File: src/rtl/lock_ctrl.sv
// Code-lock password controller: collects 4-digit entries from the debounced keypad,
// verifies them against a stored code, and handles unlock, lockout and code change.
module lock_ctrl #(
  parameter logic [15:0] DEFAULT_CODE  = 16'h1234,
  parameter int unsigned UNLOCK_TIME   = 5000,
  parameter int unsigned ENTRY_TIMEOUT = 10000,
  parameter int unsigned MAX_FAIL      = 3,
  parameter int unsigned LOCKOUT_TIME  = 50000
) (
  input  logic        clk,
  input  logic        rst,
  input  logic [3:0]  key_value,
  input  logic        key_sured,
  output logic        unlock,
  output logic        alarm,
  output logic        err_pulse,
  output logic        saved_pulse,
  output logic [2:0]  digit_cnt,
  output logic [15:0] entry_buf,
  output logic [1:0]  fail_cnt
);

  typedef enum logic [2:0] {S_LOCKED, S_CHECK, S_OPEN, S_NEW_PW, S_LOCKOUT} state_t;

  localparam logic [19:0] LP_UNLOCK_END  = 20'(UNLOCK_TIME - 1);
  localparam logic [19:0] LP_ENTRY_END   = 20'(ENTRY_TIMEOUT - 1);
  localparam logic [19:0] LP_LOCKOUT_END = 20'(LOCKOUT_TIME - 1);
  localparam logic [2:0]  LP_MAX_FAIL    = 3'(MAX_FAIL);

  state_t      r_state, w_state_nxt;
  logic        r_key_q;
  logic [19:0] r_timer;
  logic [15:0] r_entry, r_code;
  logic [2:0]  r_digit_cnt;
  logic [1:0]  r_fail_cnt;
  logic        r_saved;

  logic w_key_evt, w_is_digit, w_is_enter, w_is_clear, w_is_change;
  logic w_match, w_state_chg, w_evt_live, w_entry_tmo, w_full, w_last_fail;

  assign w_key_evt   = key_sured & ~r_key_q;
  assign w_is_digit  = (key_value < 4'd10);
  assign w_is_enter  = (key_value == 4'd10);
  assign w_is_clear  = (key_value == 4'd11);
  assign w_is_change = (key_value == 4'd12);
  assign w_full      = (r_digit_cnt == 3'd4);
  assign w_match     = (r_entry == r_code);
  assign w_last_fail = ((3'(r_fail_cnt) + 3'd1) == LP_MAX_FAIL);
  assign w_state_chg = (w_state_nxt != r_state);
  // Events only matter (and only restart the timer) in the key-accepting states.
  assign w_evt_live  = w_key_evt &&
                       (r_state == S_LOCKED || r_state == S_OPEN || r_state == S_NEW_PW);
  assign w_entry_tmo = (r_state == S_LOCKED) && (r_digit_cnt != 3'd0) &&
                       !w_key_evt && (r_timer == LP_ENTRY_END);

  always_ff @(posedge clk or posedge rst) begin
    if (rst) r_state <= S_LOCKED;
    else     r_state <= w_state_nxt;
  end

  always_comb begin
    w_state_nxt = r_state;
    case (r_state)
      S_LOCKED:  if (w_key_evt && w_is_enter && w_full) w_state_nxt = S_CHECK;
      S_CHECK:   if (w_match)          w_state_nxt = S_OPEN;
                 else if (w_last_fail) w_state_nxt = S_LOCKOUT;
                 else                  w_state_nxt = S_LOCKED;
      S_OPEN:    if (w_key_evt && w_is_enter)       w_state_nxt = S_LOCKED;
                 else if (w_key_evt && w_is_change) w_state_nxt = S_NEW_PW;
                 else if (!w_key_evt && r_timer == LP_UNLOCK_END) w_state_nxt = S_LOCKED;
      S_NEW_PW:  if (w_key_evt && w_is_enter && w_full) w_state_nxt = S_LOCKED;
                 else if (!w_key_evt && r_timer == LP_ENTRY_END) w_state_nxt = S_LOCKED;
      S_LOCKOUT: if (r_timer == LP_LOCKOUT_END) w_state_nxt = S_LOCKED;
      default:   w_state_nxt = S_LOCKED;
    endcase
  end

  always_ff @(posedge clk or posedge rst) begin
    if (rst) begin
      r_key_q     <= 1'b0;
      r_timer     <= '0;
      r_entry     <= '0;
      r_digit_cnt <= '0;
      r_fail_cnt  <= '0;
      r_code      <= DEFAULT_CODE;
      r_saved     <= 1'b0;
    end else begin
      r_key_q <= key_sured;
      r_saved <= 1'b0;

      if (w_state_chg || w_evt_live || w_entry_tmo ||
          (r_state == S_LOCKED && r_digit_cnt == 3'd0))
        r_timer <= '0;
      else
        r_timer <= r_timer + 20'd1;

      // Entry survives only the LOCKED->CHECK hop; every other transition discards it.
      if (w_state_chg && w_state_nxt != S_CHECK) begin
        r_entry     <= '0;
        r_digit_cnt <= '0;
      end else if (w_evt_live && r_state != S_OPEN) begin
        if (w_is_digit && !w_full) begin
          r_entry     <= {r_entry[11:0], key_value};
          r_digit_cnt <= r_digit_cnt + 3'd1;
        end else if (w_is_clear) begin
          r_entry     <= '0;
          r_digit_cnt <= '0;
        end
      end else if (w_entry_tmo) begin
        r_entry     <= '0;
        r_digit_cnt <= '0;
      end

      if (r_state == S_CHECK)
        r_fail_cnt <= w_match ? 2'd0 : r_fail_cnt + 2'd1;
      else if (r_state == S_LOCKOUT && w_state_chg)
        r_fail_cnt <= '0;

      if (r_state == S_NEW_PW && w_key_evt && w_is_enter && w_full) begin
        r_code  <= r_entry;
        r_saved <= 1'b1;
      end
    end
  end

  always_comb begin
    unlock    = 1'b0;
    alarm     = 1'b0;
    err_pulse = 1'b0;
    case (r_state)
      S_OPEN, S_NEW_PW: unlock    = 1'b1;
      S_LOCKOUT:        alarm     = 1'b1;
      S_CHECK:          err_pulse = !w_match;
      default:          ;
    endcase
  end

  assign saved_pulse = r_saved;
  assign digit_cnt   = r_digit_cnt;
  assign entry_buf   = r_entry;
  assign fail_cnt    = r_fail_cnt;

endmodule

File: config.mk
export PLATFORM = asap7
export DESIGN_NAME = lock_ctrl
export DESIGN_NICKNAME = d
export VERILOG_FILES = /design/src/rtl/lock_ctrl.sv
export SDC_FILE = /design/constraint.sdc
export NUM_CORES = 1
export LEC_CHECK = 0
export BUFFER_PORTS_ARGS = -buffer_cell BUFx4_ASAP7_75t_R
export CORE_MARGIN = 3
export CORE_UTILIZATION = 50
export CORNER = BC
export DETAILED_ROUTE_END_ITERATION = 7
export GPL_TIMING_DRIVEN = 0
export MAX_ROUTING_LAYER = M5
export PLACE_DENSITY_LB_ADDON = 0.05
export RECOVER_POWER = 25
export SLEW_MARGIN = 20
export SYNTH_ARGS = -nofsm -noshare
export SYNTH_HDL_FRONTEND = slang
export SYNTH_SLANG_ARGS = --single-unit
File: constraint.sdc
# times in ps, capacitances in fF
create_clock -name clk -period 410 [get_ports clk]
set_clock_uncertainty 5 [all_clocks]
set_input_delay 61.5 -clock clk [delete_from_list [all_inputs] [get_ports clk]]
set_output_delay 61.5 -clock clk [all_outputs]
set_load 5 [all_outputs]
==> results of run 1 <==
state kept, by name, summed over array words and instances, names as in the netlist:
name and count:
digit_cnt 3, entry_buf 16, fail_cnt 2, r_code 16
r_key_q 1, r_state 3, r_timer 20, saved_pulse 1
layout by cell type, fill, tap and decap left out, types with 4 or more instances in the layout:
| cell type | count |
|---|---|
| DFFASRHQNx1 | 62 |
| TIEHIx1 | 62 |
| INVx1 | 37 |
| NAND2x1 | 35 |
| BUFx4 | 31 |
| BUFx2 | 29 |
| NOR2x1 | 24 |
| AO21x1 | 24 |
| XOR2x2 | 23 |
| OA21x2 | 19 |
| AND4x1 | 18 |
| AO32x1 | 18 |
| AND3x1 | 16 |
| OR3x1 | 11 |
| OAI21x1 | 6 |
| AND2x2 | 5 |
| AND5x1 | 5 |
| OR4x1 | 4 |
| OR5x1 | 4 |
Yosys cell counts:
cell	n
DFFASRHQNx1	62
OA21x2	19
AND4x2	3
NAND2x1	35
OR3x2	2
BUFx3	1
AOI21x1	1
OR5x2	2
OR4x1	4
OA211x2	1
TIEHIx1	1
XNOR2x2	1
AO221x1	3
INVx1	37
OR2x2	2
OAI22x1	1
AND3x1	16
XOR2x2	23
AND5x1	5
NOR3x1	1
OR3x1	11
BUFx2	19
OR3x4	1
OR5x1	4
BUFx6f	2
AO21x1	24
NAND3x1	2
NOR2x1	24
OR4x2	2
AND4x1	18
AND2x2	5
OAI21x1	6
AND3x2	2
AO32x1	18
OR2x4	3
power by group:
part           switching [mW]  internal (mW)
Sequential             0.0297          0.201
Clock                  0.0948         0.0654
Combinational           0.193          0.149
routing by layer:
layer / global-route usage / vias up / share of wire
M5: 0.0138 / 0 / 0.023
M3: 0.0952 / 230 / 0.47
M2: 0.126 / 2098 / 0.40
M6: - / 0 / 0
M4: 0.0179 / 28 / 0.10
M1: - / 1413 / -
M7: - / - / 0
through the flow:
step                hold WS, ps  power (mW)  cells
global route               9.13       0.760    543
CTS                        11.9       0.737    543
finish                     13.1       0.732    543
floorplan                  43.3       0.498    422
global placement           44.3       0.576    525
detailed placement         44.5       0.580    527
final timing paths:
path                       slack, ps  cells after the start           to
max                               97                      6    err_pulse
min                               13                      1      r_key_q
max reg2reg                      119                      6  r_timer[19]
min reg2reg                       46                      2   r_code[12]
max in group asynchronous        229                      4    r_code[5]
min in group asynchronous         31                      2    r_code[7]
critical path: stages (launching register included):
cell and delay (ps):
DFFASRHQNx1 54, XOR2x2 23, OR4x1 26, OR5x1 34
OA21x2 19, BUFx2 17, BUFx4 24
kinds of logic after synthesis:
group | synth area share
buffers and inverters | 0.0649
other | 0.000840
and+or+nand+nor | 0.262
AOI/OAI and AO/OA | 0.147
xor gates and xnor gates | 0.0739
DFF | 0.451
area by class of cell:
class | count | area (um^2) | area share
Multi-Input combinational cell | 239 | 25.2 | 0.406
Sequential cell | 62 | 23.5 | 0.379
Timing Repair Buffer | 33 | 3.56 | 0.0574
Tie cell | 62 | 2.71 | 0.0438
Tap cell | 72 | 2.10 | 0.0339
Buffer | 22 | 1.76 | 0.0285
Inverter | 37 | 1.62 | 0.0261
Clock buffer | 11 | 1.06 | 0.0172
Clock inverter | 5 | 0.467 | 0.00753
==> metrics.md, run 1 <==
| Metric | Value |
|---|---|
| DRT Wirelength | `1120 um` |
| CTS tree | `done` |
| Vias | `3,769` |
| Period utilisation layout | `0.762` |
| Die H | `16.2 um` |
| WP data arrival | `246 ps` |
| Placed Area | `slightly above 60 um^2` |
| Worst VDD drop | `about 3.9 mV` |
| M3 routed WL | `526 um` |
| RSZ-0062 raised after global routing | `false` |
| Core box area | `98.7 um^2` |
| Yosys warnings | `1` |
| Yosys reg bits | `62` |
| Number of global-route vias before repair | `3,442` |
| HP Class | `in -> reg` |
| Clock buffer depth | `2` |
| Biggest area consumer among synthesized cells | `DFFASRHQNx1` |
| Detailed-route vias per instance | `6.94` |
| Fin util | `0.628` |
| Post-Synthesis Cell Area | `between 50 and 60 um^2` |
| Initial core utilization | `0.528` |
| Gr usage total | `0.0676` |
| Register area share after synthesis | `0.451` |
| Outcome | `complete, no violations` |
| Tightest Pin Transition | `99.6 ps` |
| RePlAce Congestion | `0.628` |
| Unique cell type count in the Yosys netlist | `35` |
| Hold path startpoint | `key_sured` |
| Tmin final | `313 ps` |
| Worst Slack Setup Final | `97.4 ps` |
| DRT Pass-1 Iters | `2` |
| Worst R2R Start | `r_timer[2]` |
| Share of layout cells above drive strength 1 | `0.291` |
| Mean area per synthesized cell | `approximately 0.14 um^2` |
| Kind of critical path | `reg -> out` |
| Final Slew Violations | `0` |
| Setup TNS | `0 ps` |
| H-tree levels | `3` |
| DP HPWL | `roughly 830 um` |
| Slew margin rel. | `0.689` |
| Top post-synthesis cells by area | `DFFASRHQNx1 (45%), XOR2x2 (7.1%), NAND2x1 (5.9%)` |
| Drc violations | `0` |
| Filler cells | `582` |
| Remaining antenna violation count after routing | `0` |
| Area growth from synthesis to layout | `18.9%` |
| Fin. Hold Viols | `0` |
| Final setup vio count | `0` |
| Final instance area | `61.9 um^2` |
| Crit Path Max Fanout | `5` |
| Total global routing overflow | `0` |
| Layout net count | `473` |
| P_leak | `34.1 nW` |
| Post-synth top area share | `0.451` |
| Top Ports | `32` |
| Pre-CTS setup slack | `112 ps` |
| Maximum number of pins on one net before global-route repair | `26` |
| Worst setup path startpoint | `entry_buf[0]` |
| Hold-fix buffers, CTS | `0` |
| Clock sink total | `62` |
| Initial DRC count | `118` |
| M2 Wirelength | `450 um` |
| WL/cell | `between 2 and 2.5 um` |
| Root Buffer | `BUFx2` |
| Worst-Skew Late Latency | `47 ps` |
| Setup Buffers After CTS | `0` |
| Worst EP required | `344 ps` |
| Die Area | `around 260 um^2` |
| Synthesized instance count | `361` |
| Max Cap Violations | `0` |
| Row Count | `36` |
| Crit path capture type | `output port` |
| M4 wire len | `114 um` |
| Peak Freq | `about 3200 MHz` |
| Worst-path clk slew | `27 ps` |
| Die W | `16.2 um` |
| CTS Buf Count | `9` |
| Worst setup SP type | `flop` |
| PortBufs | `31` |
| N_diodes | `0` |
| Power density over cell area | `approximately 12,000 nW/um^2` |
| First-pass GRT wire length | `1780 um` |
| Cts repair resizes | `0` |
Power figures use the tool's default switching activity.
==> run 2, diff against run 1 <==
clock period = 287 ps   (was 410 ps; I/O delays follow)
==> metrics.md, run 2 (synthesized netlist as in run 1, its figures left out) <==
| Metric | Value |
|---|---|
| Outcome | `complete, no violations (unchanged)` |
| M4 wire len | `112 um (was 114 um)` |
| RSZ-0062 raised after global routing | `false (unchanged)` |
| Share of layout cells above drive strength 1 | `0.305 (was 0.291)` |
| Clock sink total | `62 (unchanged)` |
| Top Ports | `32 (unchanged)` |
| Kind of critical path | `reg -> reg (was reg -> out)` |
| WL/cell | `2.04 um (was 2.06 um)` |
| Peak Freq | `roughly 3500 MHz` |
| CTS tree | `done (unchanged)` |
| Most frequent cells in the layout | `DFFASRHQNx1 (62), TIEHIx1 (62), INVx1 (37) (unchanged)` |
| CTS Buf Count | `9 (unchanged)` |
| Initial core utilization | `0.528 (unchanged)` |
| RePlAce Congestion | `0.628 (unchanged)` |
| Die Area | `263 um^2 (unchanged)` |
| Fin. Hold Viols | `0 (unchanged)` |
| Power density over cell area | `16,700 nW/um^2 (was 11,800 nW/um^2)` |
| Tightest Pin Transition | `97.0 ps (was 99.6 ps)` |
| Vias | `3,826 (was 3,769)` |
| Area growth from synthesis to layout | `20.4% (was 18.9%)` |
| M3 routed WL | `533 um (was 526 um)` |
| Placed Area | `60.7 um^2 (unchanged)` |
| PortBufs | `31 (unchanged)` |
| Die W | `16.2 um (unchanged)` |
| HP Class | `in -> reg (unchanged)` |
| Core box area | `98.7 um^2 (unchanged)` |
| Die H | `16.2 um (unchanged)` |
| Clock buffer depth | `2 (unchanged)` |
| Remaining antenna violation count after routing | `0 (unchanged)` |
| Max reg flops | `20 (unchanged)` |
| DP HPWL | `833 um (unchanged)` |
| M2 Wirelength | `452 um (was 450 um)` |
| Worst-Skew Late Latency | `47 ps (about the same)` |
| Top reg by flops | `r_timer (unchanged)` |
| Slew margin rel. | `0.697 (was 0.689)` |
| H-tree levels | `3 (unchanged)` |
| Setup TNS | `0 ps (unchanged)` |
| Crit path capture type | `flop (was output port)` |
| DRT Wirelength | `1120 um (about the same)` |
| Gr usage total | `0.0678 (was 0.0676)` |
| Drc violations | `0 (unchanged)` |
| Worst EP required | `316 ps (was 344 ps)` |
| Layout net count | `481 (was 473)` |
| Period utilisation layout | `0.987` |
| Final instance area | `62.7 um^2 (was 61.9 um^2)` |
| Row Count | `36 (unchanged)` |
| Worst Slack Setup Final | `3.78 ps (was 97.4 ps)` |
| Worst VDD drop | `5.67 mV (was 3.89 mV)` |
| Number of global-route vias before repair | `3,479 (was 3,442)` |
| WP data arrival | `312 ps (was 246 ps)` |
| P_leak | `35.3 nW (was 34.1 nW)` |
| Tmin final | `~280 ps` |
| Detailed-route vias per instance | `6.94 (about the same)` |
| Initial DRC count | `123 (was 118)` |
| Root Buffer | `BUFx2 (unchanged)` |
| First-pass GRT wire length | `1790 um (was 1780 um)` |
| Final Slew Violations | `0 (unchanged)` |
| Crit Path Max Fanout | `7 (was 5)` |
| Maximum number of pins on one net before global-route repair | `26 (unchanged)` |
| Total global routing overflow | `0 (unchanged)` |
| Worst-path clk slew | `26 ps (was 27 ps)` |
| Worst setup SP type | `flop (unchanged)` |
| N_diodes | `0 (unchanged)` |
| Pre-CTS setup slack | `2.15 ps (was 112 ps)` |
| Final setup vio count | `0 (unchanged)` |
| Max Cap Violations | `0 (unchanged)` |
| DRT Pass-1 Iters | `3 (was 2)` |
## run 2: cell count changes in the layout (fill, tap and decap cells not counted)
cell    previous run  this run
OR3x2              2         3
BUFx4             31        30
BUFx6f             2         3
BUFx3              1         9
OR3x1             11        10
## run 2: critical path, cell delays in order, from the launching register on
cell	delay (ps)
DFFASRHQNx1	46
BUFx6f	18
OR5x2	44
OR5x2	42
OR4x2	38
OR4x1	29
XOR2x2	25
AND3x2	20
## run 2: worst paths after layout
kind | startpoint | to | slack [ps] | cells past startpoint
setup / recovery | r_timer[0] | r_timer[19] | 4 | 7
hold / removal | key_sured | r_key_q | 6 | 2
setup reg to reg | r_timer[0] | r_timer[19] | 4 | 7
hold reg to reg | r_code[12] | r_code[12] | 46 | 2
max in group asynchronous | rst | r_code[9] | 128 | 4
min in group asynchronous | rst | digit_cnt[0] | 13 | 2
## run 2: power by group
| group | internal [mW] | switching, mW | leakage, nW |
|---|---|---|---|
| Sequential | 0.285 | 0.0386 | 6.78 |
| Clock | 0.0935 | 0.136 | 1.13 |
| Combinational | 0.217 | 0.278 | 27.4 |
## run 2: cell type report
| type | instances | area [um^2] |
|---|---|---|
| inverter | 37 | 1.62 |
| timing repair buffer | 42 | 4.37 |
| tie | 62 | 2.71 |
| sequential | 62 | 23.5 |
| tap | 72 | 2.10 |
| buffer | 21 | 1.69 |
| fill | 581 | 36.0 |
| clock buffer | 11 | 1.06 |
| clock inverter | 5 | 0.467 |
| multi-input combinational | 239 | 25.2 |
## run 2: timing repair
item | CTS | global route
hold endpoints to repair | 1 | 0
setup buffers | 5 | 3
resized for setup | 3 | 1
endpoints found under the setup margin | 3 | 11
pin swaps | 3 | 2
hold buffers | 1 | 0
## run 2: routing by layer
layer	up-vias	share of wire	track usage
M1	1429	-	-
M2	2138	0.40	0.126
M3	230	0.47	0.0964
M4	29	0.10	0.0179
M5	0	0.023	0.0137
M6	0	0	-
M7	-	0	-
## run 2: through the flow
step | total power [mW] | hold slack (ps) | std cells | utilization
3_3_place_gp | 0.822 | 44.3 | 525 | 0.608
4_1_cts | 1.05 | 2.86 | 549 | 0.636
5_1_grt | 1.09 | 2.62 | 551 | 0.635
2_1_floorplan | 0.712 | 28.1 | 422 | -
3_5_place_dp | 0.829 | 44.5 | 527 | 0.615
6_report | 1.05 | 6.11 | 551 | 0.635
==> run 3, diff against run 2 <==
BUFFER_PORTS_ARGS = -buffer_cell BUFx2_ASAP7_75t_R   (was -buffer_cell BUFx4_ASAP7_75t_R)
clock period = 340 ps   (was 287 ps; I/O delays follow)
==> metrics.md, run 3 (synthesized netlist as in run 1, its figures left out) <==
| Metric | Value |
|---|---|
| Outcome | `complete, no violations (unchanged)` |
| Setup TNS | `0 ps (unchanged)` |
| RSZ-0062 raised after global routing | `false (unchanged)` |
| Max reg flops | `20 (unchanged)` |
| Root Buffer | `BUFx2 (unchanged)` |
| Maximum number of pins on one net before global-route repair | `28 (was 26)` |
| M2 Wirelength | `451 um (was 452 um)` |
| Kind of critical path | `reg -> out (was reg -> reg)` |
| Worst-Skew Late Latency | `46 ps (was 47 ps)` |
| M3 routed WL | `520 um (was 533 um)` |
| Remaining antenna violation count after routing | `0 (unchanged)` |
| Min-Delay Path Depth | `2 (unchanged)` |
| Max Cap Violations | `0 (unchanged)` |
| Filler cells | `583 (was 581)` |
| Worst-path clk slew | `24 ps (was 26 ps)` |
| DRT Wirelength | `1120 um (about the same)` |
| Worst Slack Setup Final | `41.6 ps (was 3.78 ps)` |
| Top reg by flops | `r_timer (unchanged)` |
| HP Class | `in -> reg (unchanged)` |
| WHS Endpoint | `r_key_q (unchanged)` |
| CTS Buf Count | `9 (unchanged)` |
| Worst setup SP type | `flop (unchanged)` |
| H-tree levels | `3 (unchanged)` |
| Tmin final | `298 ps` |
| R2R setup slack | `49 ps (was 4 ps)` |
| Final setup vio count | `0 (unchanged)` |
| Core box area | `98.7 um^2 (unchanged)` |
| Peak Freq | `3350 MHz` |
| Clock sink total | `62 (unchanged)` |
| Die H | `16.2 um (unchanged)` |
| Most frequent cells in the layout | `BUFx2 (62), DFFASRHQNx1 (62), TIEHIx1 (62) (was DFFASRHQNx1 (62), TIEHIx1 (62), INVx1 (37))` |
| M4 wire len | `125 um (was 112 um)` |
| Drc violations | `0 (unchanged)` |
| Power density over cell area | `14,200 nW/um^2 (was 16,700 nW/um^2)` |
| N_diodes | `0 (unchanged)` |
| Gr usage total | `0.0670 (was 0.0678)` |
| Vias | `3,815 (was 3,826)` |
| Worst R2R Start | `r_timer[2] (was r_timer[0])` |
| Final Slew Violations | `0 (unchanged)` |
| Row Count | `36 (unchanged)` |
| Period utilisation layout | `0.878` |
| P_leak | `33.1 nW (was 35.3 nW)` |
| PortBufs | `31 (unchanged)` |
| Setup Buffers After CTS | `0 (was 5)` |
| Worst VDD drop | `4.62 mV (was 5.67 mV)` |
| DRT Pass-1 Iters | `3 (unchanged)` |
| Die W | `16.2 um (unchanged)` |
| Fin. Hold Viols | `0 (unchanged)` |
| Clock buffer depth | `2 (unchanged)` |
| DP HPWL | `835 um (was 833 um)` |
| Hold path startpoint | `key_sured (unchanged)` |
| Layout net count | `474 (was 481)` |
| Tightest Pin Transition | `114 ps (was 97.0 ps)` |
| Area growth from synthesis to layout | `17.2% (was 20.4%)` |
| Detailed-route vias per instance | `7.03 (was 6.94)` |
| Number of global-route vias before repair | `3,426 (was 3,479)` |
| CTS tree | `done (unchanged)` |
| Slew margin rel. | `0.643 (was 0.697)` |
| WP data arrival | `242 ps (was 312 ps)` |
| Crit path capture type | `output port (was flop)` |
| RePlAce Congestion | `0.620 (was 0.628)` |
| Crit Path Max Fanout | `5 (was 7)` |
| First-pass GRT wire length | `1770 um (was 1790 um)` |
| Share of layout cells above drive strength 1 | `0.291 (was 0.305)` |
| Reg2Reg Depth | `6 (was 7)` |
| Pre-CTS setup slack | `54.3 ps (was 2.15 ps)` |
| WL/cell | `2.07 um (was 2.04 um)` |
| Worst EP required | `284 ps (was 316 ps)` |
| Initial core utilization | `0.528 (unchanged)` |
| Reg2reg end | `r_timer[19] (unchanged)` |
| Initial DRC count | `111 (was 123)` |
| Total global routing overflow | `0 (unchanged)` |
| Die Area | `263 um^2 (unchanged)` |
| Top Ports | `32 (unchanged)` |
-- run 3: changes by cell type in the layout (fill, tap and decap cells not counted), sizes merged --
cell,previous run,this run
INV,42,39
BUF,74,69
-- run 3: critical path: stages, from the launching register on --
cell and delay [ps]:
DFFASRHQNx1 53, XOR2x2 23, OR4x1 27, OR5x1 34, OA21x2 19, BUFx2 17
BUFx2 21
-- run 3: cell type report --
class | count | area (um^2) | share of cell area
Clock inverter | 2 | 0.160 | 0.00263
Buffer | 22 | 1.76 | 0.0289
Sequential cell | 62 | 23.5 | 0.385
Inverter | 37 | 1.62 | 0.0265
Timing Repair Buffer | 34 | 2.67 | 0.0437
Multi-Input combinational cell | 239 | 25.2 | 0.412
Tap cell | 72 | 2.10 | 0.0344
Clock buffer | 13 | 1.37 | 0.0225
Tie cell | 62 | 2.71 | 0.0444
-- run 3: worst max path at each step --
| stage | from | to | slack, ps | depth (start not counted) |
|---|---|---|---|---|
| after CTS | entry_buf[0] | err_pulse | 41 | 6 |
| after global routing | entry_buf[0] | err_pulse | 34 | 6 |
| final | entry_buf[0] | err_pulse | 42 | 6 |
| after floorplan | r_timer[1] | r_timer[19] | 63 | 7 |
| after detailed placement | key_sured | entry_buf[4] | 54 | 9 |
| after global placement | key_sured | entry_buf[4] | 55 | 9 |
-- run 3: what timing repair did --
item / in CTS / in global routing
hold buffers: 1 / 0
gates resized for setup: 0 / 0
endpoints found under the hold margin: 1 / 0
-- run 3: per-layer routing --
| metal | share of wire | track usage |
|---|---|---|
| M2 | 0.40 | 0.126 |
| M3 | 0.46 | 0.0944 |
| M4 | 0.11 | 0.0170 |
| M5 | 0.022 | 0.0134 |
| M6 | 0 | - |
| M7 | 0 | - |
-- run 3: through the flow --
| step | util | std cells | power (mW) | cell area, um^2 | hold WS, ps |
|---|---|---|---|---|---|
| floorplan | - | 422 | 0.601 | 54.7 | 36.0 |
| global placement | 0.599 | 525 | 0.676 | 59.1 | 44.2 |
| detailed placement | 0.605 | 527 | 0.680 | 59.7 | 44.5 |
| CTS | 0.621 | 543 | 0.872 | 61.3 | 10.4 |
| global route | 0.619 | 543 | 0.899 | 61.0 | 9.82 |
| finish | 0.619 | 543 | 0.866 | 61.0 | 13.4 |
-- run 3: power breakdown --
group | internal, mW | switching (mW)
Clock | 0.0947 | 0.0996
Sequential | 0.242 | 0.0356
Combinational | 0.161 | 0.233
Total | 0.498 | 0.369
